### config.mk
export PLATFORM = asap7
export DESIGN_NAME = ahb_lite_cmd_initiator
export DESIGN_NICKNAME = d
export VERILOG_FILES = /design/src/rtl/ahb_lite_pkg.sv /design/src/rtl/ahb_lite_cmd_initiator.sv
export SDC_FILE = /design/constraint.sdc
export NUM_CORES = 1
export LEC_CHECK = 0
export BUFFER_PORTS_ARGS = -buffer_cell BUFx2_ASAP7_75t_R
export CELL_PAD_IN_SITES_DETAIL_PLACEMENT = 0
export CELL_PAD_IN_SITES_GLOBAL_PLACEMENT = 1
export CORE_ASPECT_RATIO = 0.75
export CORE_UTILIZATION = 35
export CORNER = BC
export CTS_BUF_LIST = BUFx4_ASAP7_75t_R BUFx8_ASAP7_75t_R
export CTS_CLUSTER_SIZE = 12
export DETAILED_ROUTE_END_ITERATION = 10
export PLACE_DENSITY = 0.69
export SYNTH_ARGS = -nofsm -noshare
export SYNTH_HDL_FRONTEND = slang
export SYNTH_SLANG_ARGS = --single-unit
export TNS_END_PERCENT = 20
### constraint.sdc
# times in ps, capacitances in fF
create_clock -name clk_i -period 240 [get_ports clk_i]
set_input_delay 24 -clock clk_i [delete_from_list [all_inputs] [get_ports clk_i]]
set_output_delay 24 -clock clk_i [all_outputs]
set_load 2 [all_outputs]
### src/rtl/ahb_lite_pkg.sv
// Shared AHB-Lite types and constants for the command initiator.
// Struct field widths follow the default 64-bit data / 32-bit address configuration.
package ahb_lite_pkg;

  typedef enum logic [1:0] {
    HTRANS_IDLE   = 2'b00,
    HTRANS_BUSY   = 2'b01,
    HTRANS_NONSEQ = 2'b10,
    HTRANS_SEQ    = 2'b11
  } htrans_e;

  localparam logic [2:0] HSIZE_BYTE  = 3'd0;
  localparam logic [2:0] HSIZE_HALF  = 3'd1;
  localparam logic [2:0] HSIZE_WORD  = 3'd2;
  localparam logic [2:0] HSIZE_DWORD = 3'd3;

  localparam logic [2:0] HBURST_SINGLE = 3'b000;
  localparam logic [3:0] HPROT_DEFAULT = 4'b0011;

  typedef enum logic [1:0] {
    ST_IDLE,
    ST_ADDR,
    ST_DATA,
    ST_RESP
  } init_state_e;

  typedef struct packed {
    logic [31:0] addr;
    logic        write;
    logic [2:0]  size;
    logic [63:0] wdata;
    logic [7:0]  wstrb;
  } cmd_t;

  typedef struct packed {
    logic [63:0] rdata;
    logic        err;
    logic        misaligned;
    logic [7:0]  wait_cnt;
  } rsp_t;

  // Largest HSIZE a bus of the given data width can carry.
  function automatic logic [2:0] max_hsize(input int unsigned data_width);
    return 3'($clog2(data_width / 8));
  endfunction

endpackage

### src/rtl/ahb_lite_cmd_initiator.sv
// AHB-Lite manager: turns one valid/ready command into one SINGLE transfer
// and reports read data, error and wait-state count on a response channel.
module ahb_lite_cmd_initiator
  import ahb_lite_pkg::*;
#(
  parameter int unsigned AhbDataWidth = 64,
  parameter int unsigned AhbAddrWidth = 32,
  parameter int unsigned WaitCntWidth = 8
) (
  input  logic                      clk_i,
  input  logic                      rst_ni,
  input  logic                      cmd_valid_i,
  output logic                      cmd_ready_o,
  input  logic [AhbAddrWidth-1:0]   cmd_addr_i,
  input  logic                      cmd_write_i,
  input  logic [2:0]                cmd_size_i,
  input  logic [AhbDataWidth-1:0]   cmd_wdata_i,
  input  logic [AhbDataWidth/8-1:0] cmd_wstrb_i,
  output logic                      rsp_valid_o,
  input  logic                      rsp_ready_i,
  output logic [AhbDataWidth-1:0]   rsp_rdata_o,
  output logic                      rsp_err_o,
  output logic                      rsp_misaligned_o,
  output logic [WaitCntWidth-1:0]   rsp_wait_o,
  output logic [AhbAddrWidth-1:0]   haddr_o,
  output logic [2:0]                hburst_o,
  output logic [3:0]                hprot_o,
  output logic [2:0]                hsize_o,
  output logic [1:0]                htrans_o,
  output logic                      hwrite_o,
  output logic [AhbDataWidth-1:0]   hwdata_o,
  output logic [AhbDataWidth/8-1:0] hwstrb_o,
  output logic                      hsel_o,
  input  logic [AhbDataWidth-1:0]   hrdata_i,
  input  logic                      hready_i,
  input  logic                      hresp_i
);

  localparam int unsigned StrbWidth = AhbDataWidth / 8;
  localparam int unsigned LsbWidth  = $clog2(StrbWidth);
  localparam logic [2:0]  MaxSize   = max_hsize(AhbDataWidth);
  localparam logic [WaitCntWidth-1:0] WaitOne = {{(WaitCntWidth-1){1'b0}}, 1'b1};

  init_state_e             state_q;
  logic                    cmd_ready_q;
  logic                    wr_q;
  logic [AhbDataWidth-1:0] wdata_q;
  logic [StrbWidth-1:0]    wstrb_q;
  logic                    rsp_valid_q;
  logic [AhbDataWidth-1:0] rsp_rdata_q;
  logic                    rsp_err_q;
  logic                    rsp_misaligned_q;
  logic [WaitCntWidth-1:0] rsp_wait_q;
  logic [AhbAddrWidth-1:0] haddr_q;
  logic [2:0]              hsize_q;
  htrans_e                 htrans_q;
  logic                    hwrite_q;
  logic [AhbDataWidth-1:0] hwdata_q;
  logic [StrbWidth-1:0]    hwstrb_q;
  logic                    hsel_q;

  logic [LsbWidth-1:0]     size_mask_d;
  logic                    misaligned_d;

  // Only the byte-lane bits of the address take part in the alignment check.
  always_comb begin
    size_mask_d = '0;
    for (int i = 0; i < LsbWidth; i++) begin
      size_mask_d[i] = (i < int'(cmd_size_i));
    end
    misaligned_d = (cmd_size_i > MaxSize) ||
                   (|(cmd_addr_i[LsbWidth-1:0] & size_mask_d));
  end

  always_ff @(posedge clk_i or negedge rst_ni) begin
    if (!rst_ni) begin
      state_q          <= ST_IDLE;
      cmd_ready_q      <= 1'b0;
      wr_q             <= 1'b0;
      wdata_q          <= '0;
      wstrb_q          <= '0;
      rsp_valid_q      <= 1'b0;
      rsp_rdata_q      <= '0;
      rsp_err_q        <= 1'b0;
      rsp_misaligned_q <= 1'b0;
      rsp_wait_q       <= '0;
      haddr_q          <= '0;
      hsize_q          <= '0;
      htrans_q         <= HTRANS_IDLE;
      hwrite_q         <= 1'b0;
      hwdata_q         <= '0;
      hwstrb_q         <= '0;
      hsel_q           <= 1'b0;
    end else begin
      case (state_q)
        ST_IDLE: begin
          if (cmd_ready_q && cmd_valid_i) begin
            cmd_ready_q      <= 1'b0;
            wr_q             <= cmd_write_i;
            wdata_q          <= cmd_wdata_i;
            wstrb_q          <= cmd_wstrb_i;
            rsp_rdata_q      <= '0;
            rsp_wait_q       <= '0;
            rsp_err_q        <= misaligned_d;
            rsp_misaligned_q <= misaligned_d;
            if (misaligned_d) begin
              rsp_valid_q <= 1'b1;
              state_q     <= ST_RESP;
            end else begin
              haddr_q  <= cmd_addr_i;
              hsize_q  <= cmd_size_i;
              hwrite_q <= cmd_write_i;
              htrans_q <= HTRANS_NONSEQ;
              hsel_q   <= 1'b1;
              state_q  <= ST_ADDR;
            end
          end else begin
            cmd_ready_q <= 1'b1;
          end
        end
        ST_ADDR: begin
          // A low HREADY here belongs to someone else's data phase.
          if (hready_i) begin
            htrans_q <= HTRANS_IDLE;
            hsel_q   <= 1'b0;
            hwdata_q <= wr_q ? wdata_q : '0;
            hwstrb_q <= wr_q ? wstrb_q : '0;
            state_q  <= ST_DATA;
          end
        end
        ST_DATA: begin
          if (!hready_i) begin
            if (rsp_wait_q != '1) begin
              rsp_wait_q <= rsp_wait_q + WaitOne;
            end
            if (hresp_i) begin
              rsp_err_q <= 1'b1;
            end
          end else begin
            rsp_err_q   <= rsp_err_q | hresp_i;
            rsp_rdata_q <= (!wr_q && !rsp_err_q && !hresp_i) ? hrdata_i : '0;
            hwdata_q    <= '0;
            hwstrb_q    <= '0;
            rsp_valid_q <= 1'b1;
            state_q     <= ST_RESP;
          end
        end
        ST_RESP: begin
          if (rsp_ready_i) begin
            rsp_valid_q <= 1'b0;
            cmd_ready_q <= 1'b1;
            state_q     <= ST_IDLE;
          end
        end
        default: state_q <= ST_IDLE;
      endcase
    end
  end

  assign cmd_ready_o      = cmd_ready_q;
  assign rsp_valid_o      = rsp_valid_q;
  assign rsp_rdata_o      = rsp_rdata_q;
  assign rsp_err_o        = rsp_err_q;
  assign rsp_misaligned_o = rsp_misaligned_q;
  assign rsp_wait_o       = rsp_wait_q;
  assign haddr_o          = haddr_q;
  assign hburst_o         = HBURST_SINGLE;
  assign hprot_o          = HPROT_DEFAULT;
  assign hsize_o          = hsize_q;
  assign htrans_o         = htrans_q;
  assign hwrite_o         = hwrite_q;
  assign hwdata_o         = hwdata_q;
  assign hwstrb_o         = hwstrb_q;
  assign hsel_o           = hsel_q;

endmodule

After elaboration in Yosys (flattened, before gate mapping)
Cells that the tools add are included.
Widths: inputs -> output; s select.
{"block": "totals", "elab_cells": 104, "register_bits": 262}
{"block": "op_classes", "n_eq_ne": 13, "reduce_logical": 24, "n_bitwise": 3, "addsub": 1, "muxes": 42, "order_cmp": 4}
{"op": "$mux 64", "n": 6}
{"op": "$pmux 64 s2", "n": 2}
{"op": "$mux 8", "n": 6}
{"op": "$pmux 8 s2", "n": 2}
{"op": "$mux 2", "n": 8}
{"op": "$ne 2x2->1 const B", "n": 8}
{"op": "$mux 1", "n": 12}
{"op": "$reduce_and 3->1", "n": 4}
{"op": "$reduce_and 4->1", "n": 3}
{"op": "$add 8x1->8 const B", "n": 1}
{"op": "$ne 8x8->1 const B", "n": 1}
{"op": "$pmux 2 s4", "n": 1}
{"op": "$reduce_bool 2->1", "n": 4}
{"op": "$lt 1x3->1 const A", "n": 2}
{"op": "$pmux 1 s2", "n": 3}
{"op": "$reduce_and 5->1", "n": 1}
{"op": "$eq 2x2->1 const B", "n": 2}
{"op": "$pmux 2 s2", "n": 1}
{"op": "$reduce_and 2->1", "n": 2}
{"op": "$and 3x3->3", "n": 1}
{"op": "$gt 3x2->1 const B", "n": 1}
{"op": "$logic_and 1x1->1", "n": 3}
{"op": "$logic_not 1->1", "n": 3}
{"op": "$lt 2x3->1 const A", "n": 1}
{"op": "other kinds (9)", "n": 9}

Longest topological paths before layout
Gate-level depths: netlist (run 1).
{"block": "depth", "depth_word": 7, "mapped_depth": 7, "depth_no_buf": 4}

Least setup slack after synthesis (run 1)
OpenSTA, ideal clock, no wires.
{"block": "synth_path", "kind": "register to register", "from": "register state_q[1]", "to": "register wdata_q[47]", "stages_incl_launch_ff": 8, "arrival_ps": 182.7, "setup_slack_ps": 42.6, "cell_sequence": "DFFASRHQNx1 > INVx2 > BUFx4f > OR4x2 > BUFx12f > BUFx12f > NAND2x1 > OA21x2"}
{"block": "synth_between", "elab_chain_len": 2}
{"item": "start, declared", "line_no": "ahb_lite_cmd_initiator.sv:44", "rtl": "init_state_e state_q;"}
{"item": "start signal, assigned", "line_no": "ahb_lite_cmd_initiator.sv:77", "rtl": "state_q <= ST_IDLE;"}
{"item": "start signal, assigned", "line_no": "ahb_lite_cmd_initiator.sv:108", "rtl": "state_q <= ST_RESP;"}
{"item": "start signal, assigned", "line_no": "ahb_lite_cmd_initiator.sv:115", "rtl": "state_q <= ST_ADDR;"}
{"item": "$logic_not 2->1", "line_no": "ahb_lite_cmd_initiator.sv:95", "rtl": "case (state_q)"}
{"item": "$reduce_and 2->1 (no source line)"}
{"item": "end signal, assigned", "line_no": "ahb_lite_cmd_initiator.sv:100", "rtl": "wdata_q <= cmd_wdata_i;"}
{"item": "end, declared", "line_no": "ahb_lite_cmd_initiator.sv:47", "rtl": "logic [AhbDataWidth-1:0] wdata_q;"}
Every way passes these cells.
A chain may end at the register's enable or synchronous reset.

Final worst setup path (run 1)
{"block": "layout_path", "from": "register state_q[1]", "to": "register rsp_rdata_q[54], in the netlist rsp_rdata_o[54]"}
{"block": "layout_between", "elab_chain_len": 3, "elab_cells_between_ends": 7}
{"item": "$eq 2x2->1 / $logic_not 2->1 (equally long branches)", "line_no": "ahb_lite_cmd_initiator.sv:95"}
{"item": "$ne 2x2->1 (no source line) / $reduce_bool 2->1 (equally long branches)"}
{"item": "$reduce_and 3->1 (no source line)"}
{"item": "end signal, assigned", "line_no": "ahb_lite_cmd_initiator.sv:141", "rtl": "rsp_rdata_q <= (!wr_q && !rsp_err_q && !hresp_i) ? hrdata_i : '0;"}
{"item": "end, declared", "line_no": "ahb_lite_cmd_initiator.sv:50", "rtl": "logic [AhbDataWidth-1:0] rsp_rdata_q;"}
Parallel ways exist; a longest one is shown, timed or not.

==> results.ini, run 1 <==
[synth]
synthArstFlopShare_pct=100
synth.top_cell.area_share_pct=59.7
ys_types=30
synth.most_common_cell=DFFASRHQNx1
postSynthCellCount=1019
yosysSeqAreaShare_pct=59.7
yosysTopAreaCell=DFFASRHQNx1
syn_avg_cell_area_sq_um=0.162
synth_area_sq_um=165
yosys-top-cells-count=DFFASRHQNx1, INVx1, OR3x1, NAND2x1, OA21x2
synth_ff_type=DFFASRHQNx1
synth_warnings=1
synth_top_cells_by_area=DFFASRHQNx1, AO22x1, OAI21x1
ys_seq_elements=260

[floorplan]
die_w_microns=27.1
core_sq_um=466
fp.dieArea_sq_um=563
num_rows=69
start_util_pct=35.4
fp.dieH_microns=20.8
io_pins=372

[detailed_routing]
routed_wl_microns=4460
dr_wl_m3_microns=2160
routedWlPerCell_microns=1.91
wl_m2_microns=1590
ant_nets=0
drt_iter0_drc=251
wl_m4_microns=405
first_pass_iters=3
drc=0
vias=14300
viasPerCell=6.10

[power_and_ir_drop]
ir_drop_mv=7.32
p_leak_nw=122
power_density_nw_per_um2=29700

[place]
dp_hpwl_microns=3060
port_buffers=363
gp_congestion=0.561
post-place-ws_ps=35.1

[sta]
report.final.setup_viol=0
slew_headroom_pct=56.1
rsz0062_at_grt=no
fin_setup_tns_ps=0
fin_crit_ps=222
finClkSkew_ps=4.07
slew_violations=0
hold_viol=0
fmax_ghz=4.51
finalCritPeriodShare_pct=92.3
worstMarginPinSlew_ps=141
fin_ws_ps=18.4

[setup_path]
cp_slowest_stage_delay_ps=46
required_ps=290
timing.reg2reg.setup_slack_ps=18
worst_r2r_path_depth=7
worstPathArrival_ps=271
regToRegStartpoint=state_q[1]$_DFFE_PN0P_
critPathSlowestCell=DFFASRHQNx1
cp_cell_sequence=INVx2 > BUFx3 > OR3x1 > AO21x1 > BUFx6f > AO22x1 > BUFx2
crit_type=flop to flop
end_kind=flop
critPathMaxFanout=26
start_kind=flop
reg2reg_to=rsp_rdata_o[54]$_DFFE_PN0P_

[global_routing]
track_usage_pct=9.17
grt_first_pass_wirelength_microns=6710
grt_pass1_vias=12800
grt_max_degree=74
grt_overflow_total=0

[run]
max_cap_viol_count=0

[cells_and_area]
nets=2357
n_antenna_cell=0
fillCellCount=2471
regArea_sq_um=98.6
area_growth_pct=53.2
multi_input_area_sq_um=51.1
drive_gt1_share_pct=49.3

[run_status]
status=completed

[clock_tree]
numCtsBuffers=30
clock_latency_ps=65
cts_num_sinks=260
ctsResizeCount=0
root_buffer=BUFx8
cts_buffer_depth=3
path_clk_slew_ps=12
cts_tree=done
h-tree-depth=1

[min_path]
min_path_type=input port to asynchronous set/reset pin

## where the power goes
group / total, W / internal, W / switching (W)
sequential: 0.00272 / 0.00228 / 0.000445
clock: 0.00146 / 0.000875 / 0.000587
combinational: 0.00333 / 0.00172 / 0.00161
total: 0.00751 / 0.00487 / 0.00264
## stage by stage
| stage | hold slack (ps) | std cells | total power (W) | util (%) | instance area, sq um |
|---|---|---|---|---|---|
| global placement | 37.5 | 1759 | 0.00553 | 44.2 | 206 |
| floorplan | 7.10 | 1285 | 0.00478 | - | 177 |
| CTS | -30.9 | 2176 | 0.00731 | 51.7 | 241 |
| detailed placement | 37.7 | 1759 | 0.00555 | 44.2 | 206 |
| global route | 0.764 | 2339 | 0.00779 | 54.3 | 253 |
| finish | 5.59 | 2339 | 0.00751 | 54.3 | 253 |
## flip-flops by register name (all words and copies together), names as in the netlist
| register | count |
|---|---|
| hwdata_o | 64 |
| rsp_rdata_o | 64 |
| wdata_q | 64 |
| haddr_o | 32 |
| hwstrb_o | 8 |
| rsp_wait_o | 8 |
| wstrb_q | 8 |
| hsize_o | 3 |
| state_q | 2 |
| cmd_ready_o | 1 |
| htrans_o | 1 |
| hwrite_o | 1 |
| rsp_err_o | 1 |
| rsp_misaligned_o | 1 |
| rsp_valid_o | 1 |
| wr_q | 1 |
## worst max path at each step
stage                                       from                          end  slack (ps)  depth (start not counted)
after CTS                 state_q[1]$_DFFE_PN0P_  rsp_rdata_o[49]$_DFFE_PN0P_          24                          7
after detailed placement  state_q[0]$_DFFE_PN0P_      hwstrb_o[1]$_DFFE_PN0P_          35                          6
after floorplan           state_q[1]$_DFFE_PN0P_      wdata_q[47]$_DFFE_PN0P_          43                          7
after global routing      state_q[1]$_DFFE_PN0P_  rsp_rdata_o[30]$_DFFE_PN0P_          12                          7
after global placement    state_q[0]$_DFFE_PN0P_      hwstrb_o[1]$_DFFE_PN0P_          36                          6
final                     state_q[1]$_DFFE_PN0P_  rsp_rdata_o[54]$_DFFE_PN0P_          18                          7
## final cells by class
type | instances | share of cell area (%)
Timing Repair Buffer | 937 | 27.9
Clock buffer | 52 | 3.28
Clock inverter | 2 | 0.0461
Inverter | 191 | 3.32
Sequential cell | 260 | 39.0
Tap cell | 138 | 1.59
Tie cell | 268 | 4.64
Multi-Input combinational cell | 491 | 20.2
## layout by cell type, fill, tap and decap left out, types with 10 or more instances in the layout
cell,instances
AOI21x1,41
NAND2x1,75
AND3x1,10
BUFx6f,25
OAI21x1,73
OA21x2,76
TIEHIx1,262
INVx1,188
AO22x1,65
BUFx2,888
BUFx8,41
BUFx3,23
DFFASRHQNx1,260
AO21x1,43
BUFx4,11
OR3x1,77
## critical path, delay by kind of cell, from the launching register on
kind	cells	cell delay, ps
buf+inv	4	70
compound gates	2	63
flops	1	46
simple gates	1	15
## routing by layer
layer	track usage [%]	vias to the layer above
M7	0	-
M6	0	0
M5	3.52	2
M4	2.67	341
M3	18.3	876
M2	20.6	7681
M1	-	5359
## logic make-up (layout without fill, tap and decap cells)
family	Yosys count	in the layout	synth area share (%)
buffers and inverters	266	1182	9.28
AOI/OAI and AO/OA	311	311	21.3
xor gates and xnor gates	1	1	0.0972
other	2	268	0.0530
DFF	260	260	59.7
and+or+nand+nor	179	179	9.59
## repair_timing
action	in CTS	in global routing
setup buffers	0	0
hold endpoints to repair	240	119
hold buffers	363	163
No activity file was read; power rests on OpenSTA's default activity.
==> run 2, diff against run 1 <==
- CORE_UTILIZATION: 35 -> 43
- PLACE_DENSITY: 0.69 -> 0.82
==> results.ini, run 2 (same netlist as run 1, synthesis figures left out) <==
[run_status]
status=completed

[setup_path]
critPathMaxFanout=45  ; +73%
required_ps=289  ; about the same
regToRegStartpoint=state_q[1]$_DFFE_PN0P_
worst_r2r_path_depth=6  ; -1
start_kind=flop
critPathSlowestCell=DFFASRHQNx1
worstPathBufferInverterCount=3  ; -1
reg2reg_to=wdata_q[29]$_DFFE_PN0P_
cp_cell_sequence=INVx2 > OR4x2 > BUFx6f > NAND2x1 > OA21x2 > BUFx2
worstPathArrival_ps=269  ; -3 ps
end_kind=flop
timing.reg2reg.setup_slack_ps=21  ; +2 ps
crit_type=flop to flop
cp_top_family=simple AND/OR/NAND/NOR gates
cp_slowest_stage_delay_ps=45  ; about the same

[cells_and_area]
area_growth_pct=51.1
nets=2335  ; -0.93%
multi_input_area_sq_um=51.1  ; unchanged
layout_common_cells=BUFx2, TIEHIx1, DFFASRHQNx1
regArea_sq_um=98.6  ; unchanged
n_antenna_cell=0  ; unchanged
layout_commonest_cell=BUFx2
utilization_pct=66.0  ; +12 points
drive_gt1_share_pct=48.7  ; -0.58 points
fillCellCount=1832  ; -26%

[sta]
fin_ws_ps=20.9  ; +2.49 ps
holdWs_ps=2.95  ; -2.64 ps
fin_setup_tns_ps=0  ; unchanged
worstMarginPinSlew_ps=233  ; +92.6 ps
hold_viol=0  ; unchanged
fin_crit_ps=219  ; -2.49 ps
report.final.setup_viol=0  ; unchanged
finClkSkew_ps=4.01  ; -0.0624 ps
fmax_ghz=4.56  ; +1.1%
finalCritPeriodShare_pct=91.3  ; -1.0 points
slew_violations=0  ; unchanged
rsz0062_at_grt=no
slew_headroom_pct=27.2  ; -29 points

[global_routing]
grt_pass1_vias=13000  ; +1.1%
grt_first_pass_wirelength_microns=6720  ; about the same
grt_overflow_total=0  ; unchanged
grt_max_degree=65  ; -12%
track_usage_pct=11.0  ; +1.8 points

[clock_tree]
cts_num_sinks=260  ; unchanged
path_clk_slew_ps=13  ; about the same
cts_buffer_depth=3  ; unchanged
cts_setup_buffers=0  ; unchanged
numCtsBuffers=28  ; -6.7%
root_buffer=BUFx8
cts_tree=done
clock_latency_ps=63  ; -2 ps
h-tree-depth=1  ; unchanged

[floorplan]
fp.dieH_microns=19.0  ; -8.8%
fp.dieArea_sq_um=467  ; -17%
die_w_microns=24.6  ; -9.1%
start_util_pct=43.7  ; +8.2 points
core_sq_um=378  ; -19%
num_rows=62  ; -10%
io_pins=372  ; unchanged

[detailed_routing]
ant_nets=0  ; unchanged
routed_wl_microns=4460  ; -0.16%
routedWlPerCell_microns=1.94  ; +1.5%
vias=14300  ; +0.60%
drt_iter0_drc=379  ; +51%
drc=0  ; unchanged
first_pass_iters=4  ; +1
wl_m2_microns=1460  ; -7.8%
viasPerCell=6.24  ; +2.3%
wl_m4_microns=460  ; +14%
dr_wl_m3_microns=2200  ; +1.8%

[power_and_ir_drop]
ir_drop_mv=10.2  ; +39%
power_density_nw_per_um2=29600  ; -0.53%
total_power_w=0.00737  ; -1.8%
p_leak_nw=118  ; -3.1%

[place]
port_buffers=363  ; unchanged
post-place-ws_ps=42.4  ; +7.29 ps
gp_congestion=0.559  ; -0.34%
dp_hpwl_microns=2840  ; -7.3%

[run]
max_cap_viol_count=0  ; unchanged

[min_path]
min_path_type=input port to flop
holdPathStages=5
hp-start=hresp_i
hold_end=rsp_err_o$_DFFE_PN0P_

run 2: report_power, final:
group / switching, W / internal (W)
Sequential: 0.000446 / 0.00228
Clock: 0.000573 / 0.000809
Combinational: 0.00160 / 0.00167
Total: 0.00262 / 0.00475
run 2: layout make-up:
cell class	instances	share of cell area, %
multi-input cells	491	20.5
clock inverters	4	0.0935
well taps	124	1.45
clock buffers	45	3.04
flip-flops and latches	260	39.5
tie cells	268	4.70
repair buffers	917	27.3
inverters	191	3.37
run 2: per-layer routing:
metal | track usage (%) | vias to the layer above | share of wire (%)
M7 | 0 | - | 0
M6 | 0 | 0 | 0
M5 | 5.03 | 0 | 7.5
M4 | 3.09 | 321 | 10
M3 | 22.2 | 1064 | 49
M2 | 23.9 | 7648 | 33
M1 | - | 5312 | -
run 2: tightest hold or removal path, cell delays in order:
cell	delay [ps]
BUFx2	10
BUFx2	14
BUFx2	15
AOI21x1	8
AOI21x1	7
run 2: stage by stage:
step	area, sq um	cells
detailed placement	203	1728
floorplan	177	1285
CTS	237	2133
finish	249	2300
global route	249	2300
global placement	203	1728
run 2: what timing repair did:
action | in CTS | in global routing
endpoints found under the hold margin | 232 | 89
hold buffers | 356 | 167
gates resized for setup | 0 | 0
run 2: worst max-delay path by stage:
stage / from / end / slack, ps / cells past startpoint
global placement: state_q[1]$_DFFE_PN0P_ / wdata_q[29]$_DFFE_PN0P_ / 45 / 5
CTS: state_q[1]$_DFFE_PN0P_ / wdata_q[27]$_DFFE_PN0P_ / 28 / 6
global route: state_q[1]$_DFFE_PN0P_ / wdata_q[31]$_DFFE_PN0P_ / 10 / 6
floorplan: state_q[1]$_DFFE_PN0P_ / wdata_q[47]$_DFFE_PN0P_ / 43 / 7
detailed placement: rsp_wait_o[0]$_DFFE_PN0P_ / rsp_wait_o[2]$_DFFE_PN0P_ / 42 / 4
finish: state_q[1]$_DFFE_PN0P_ / wdata_q[29]$_DFFE_PN0P_ / 21 / 6
==> run 3, diff against run 2 <==
- PLACE_DENSITY: 0.82 -> not set
- PLACE_DENSITY_LB_ADDON: not set -> 0.15
==> results.ini, run 3 (same netlist as run 1, synthesis figures left out) <==
[sta]
slew_violations=0  ; unchanged
fin_setup_tns_ps=-22.1  ; -22.1 ps
finalCritPeriodShare_pct=101  ; +10 points
slew_headroom_pct=60.2  ; +33 points
finClkSkew_ps=5.13  ; +1.12 ps
rsz0062_at_grt=no
fin_ws_ps=-3.30  ; -24.2 ps
worstMarginPinSlew_ps=127  ; -106 ps
holdWs_ps=2.40  ; -0.547 ps
hold_viol=0  ; unchanged
fin_crit_ps=243  ; +24.2 ps
report.final.setup_viol=12  ; +12
fmax_ghz=4.11  ; -9.9%

[place]
dp_hpwl_microns=2870  ; +1.2%
gp_congestion=0.558  ; -0.20%
post-place-ws_ps=28.8  ; -13.6 ps
port_buffers=363  ; unchanged
postPlaceCellArea_sq_um=204  ; about the same

[clock_tree]
root_buffer=BUFx8
numCtsBuffers=29  ; +3.6%
cts_buffer_depth=3  ; unchanged
h-tree-depth=1  ; unchanged
clock_latency_ps=66  ; +3 ps
path_clk_slew_ps=12  ; about the same
cts_tree=done
cts_num_sinks=260  ; unchanged

[global_routing]
grt_max_degree=69  ; +6.2%
grt_overflow_total=0  ; unchanged
grt_first_pass_wirelength_microns=6630  ; -1.3%
track_usage_pct=10.8  ; -0.16 points
grt_pass1_vias=12800  ; -1.0%

[setup_path]
end_kind=flop
critPathSlowestCell=DFFASRHQNx1
critPathMaxFanout=63  ; +40%
cp_cell_sequence=INVx2 > BUFx3 > NAND2x1 > AO21x1 > BUFx6f > AO22x1 > BUFx2
regToRegStartpoint=state_q[1]$_DFFE_PN0P_
cp_top_family=buffers and inverters
crit_cells=7  ; +1
worstPathArrival_ps=293  ; +25 ps
start_kind=flop
startpoint=state_q[1]$_DFFE_PN0P_
worstPathBufferInverterCount=4  ; +1
crit_type=flop to flop
required_ps=290  ; about the same
worst_r2r_path_depth=7  ; +1
cp_slowest_stage_delay_ps=60  ; +15 ps

[min_path]
hp-start=rsp_ready_i
holdPathStages=5  ; unchanged
min_path_type=input port to flop

[detailed_routing]
viasPerCell=6.19  ; -0.68%
dr_wl_m3_microns=2140  ; -2.7%
ant_nets=0  ; unchanged
drt_iter0_drc=313  ; -17%
wl_m2_microns=1490  ; +1.5%
wl_m4_microns=476  ; +3.5%
routed_wl_microns=4390  ; -1.5%
routedWlPerCell_microns=1.90  ; -2.0%
vias=14300  ; -0.16%
first_pass_iters=4  ; unchanged
drc=0  ; unchanged

[power_and_ir_drop]
ir_drop_mv=11.5  ; +13%
p_leak_nw=118  ; about the same
power_density_nw_per_um2=29400  ; -0.41%

[run]
max_cap_viol_count=0  ; unchanged

[floorplan]
die_w_microns=24.6  ; unchanged
start_util_pct=43.7  ; unchanged
fp.dieArea_sq_um=467  ; unchanged
fp.dieH_microns=19.0  ; unchanged
core_sq_um=378  ; unchanged
num_rows=62  ; unchanged
io_pins=372  ; unchanged

[run_status]
violations=setup timing
status=finished with violations

[cells_and_area]
finish.instance_area_sq_um=250  ; +0.17%
utilization_pct=66.1  ; +0.11 points
layout_commonest_cell=BUFx2
n_antenna_cell=0  ; unchanged
multi_input_area_sq_um=51.1  ; unchanged
drive_gt1_share_pct=48.9  ; +0.28 points
fillCellCount=2000  ; +9.2%
regArea_sq_um=98.6  ; unchanged
nets=2345  ; +0.43%
area_growth_pct=51.4
layout_common_cells=BUFx2, TIEHIx1, DFFASRHQNx1

==> run 3: cell types whose count changed in the layout (fill, tap and decap cells not counted), sizes merged <==
cell and delta:
BUF +10, INV +2
==> run 3: metrics by stage <==
stage | total power, W | cells
3_3_place_gp | 0.00545 | 1731
5_1_grt | 0.00762 | 2312
4_1_cts | 0.00712 | 2140
3_5_place_dp | 0.00548 | 1731
6_report | 0.00736 | 2312
2_1_floorplan | 0.00478 | 1285
==> run 3: what timing repair did <==
item / CTS / global route
hold buffers: 357 / 170
setup buffers: 0 / 2
gates resized for setup: 0 / 1
endpoints found under the setup margin: 0 / 4
endpoints found under the hold margin: 234 / 115
==> run 3: cell type report <==
| class | instances | area share (%) |
|---|---|---|
| clock buffer | 46 | 2.90 |
| clock inverter | 6 | 0.146 |
| inverter | 191 | 3.36 |
| multi-input combinational | 491 | 20.5 |
| sequential | 260 | 39.4 |
| tap | 124 | 1.45 |
| tie | 268 | 4.69 |
| timing repair buffer | 926 | 27.5 |
==> run 3: final timing paths <==
path                                                to  slack, ps
max reg2reg                rsp_rdata_o[24]$_DFFE_PN0P_         -3
max                        rsp_rdata_o[24]$_DFFE_PN0P_         -3
min reg2reg                   hwdata_o[63]$_DFFE_PN0P_         38
min                            rsp_valid_o$_DFFE_PN0P_          2
max in group asynchronous      hwstrb_o[0]$_DFFE_PN0P_        150
min in group asynchronous      wdata_q[16]$_DFFE_PN0P_         10
==> run 3: tightest hold or removal path, stage by stage <==
cell     delay [ps]
BUFx2            10
BUFx2            14
OA21x2           15
AO21x1           11
AOI21x1           6
==> run 3: power by group <==
group / internal, W / switching [W]
logic: 0.00169 / 0.00158
clock network: 0.000770 / 0.000587
registers: 0.00227 / 0.000453
==> run 3: metal layers <==
layer / up-vias / GRT usage [%] / part of all wire (%)
M7: - / 0 / 0
M6: 0 / 0 / 0
M5: 2 / 4.50 / 6.5
M4: 307 / 3.61 / 11
M3: 998 / 21.4 / 49
M2: 7681 / 24.0 / 34
M1: 5334 / - / -
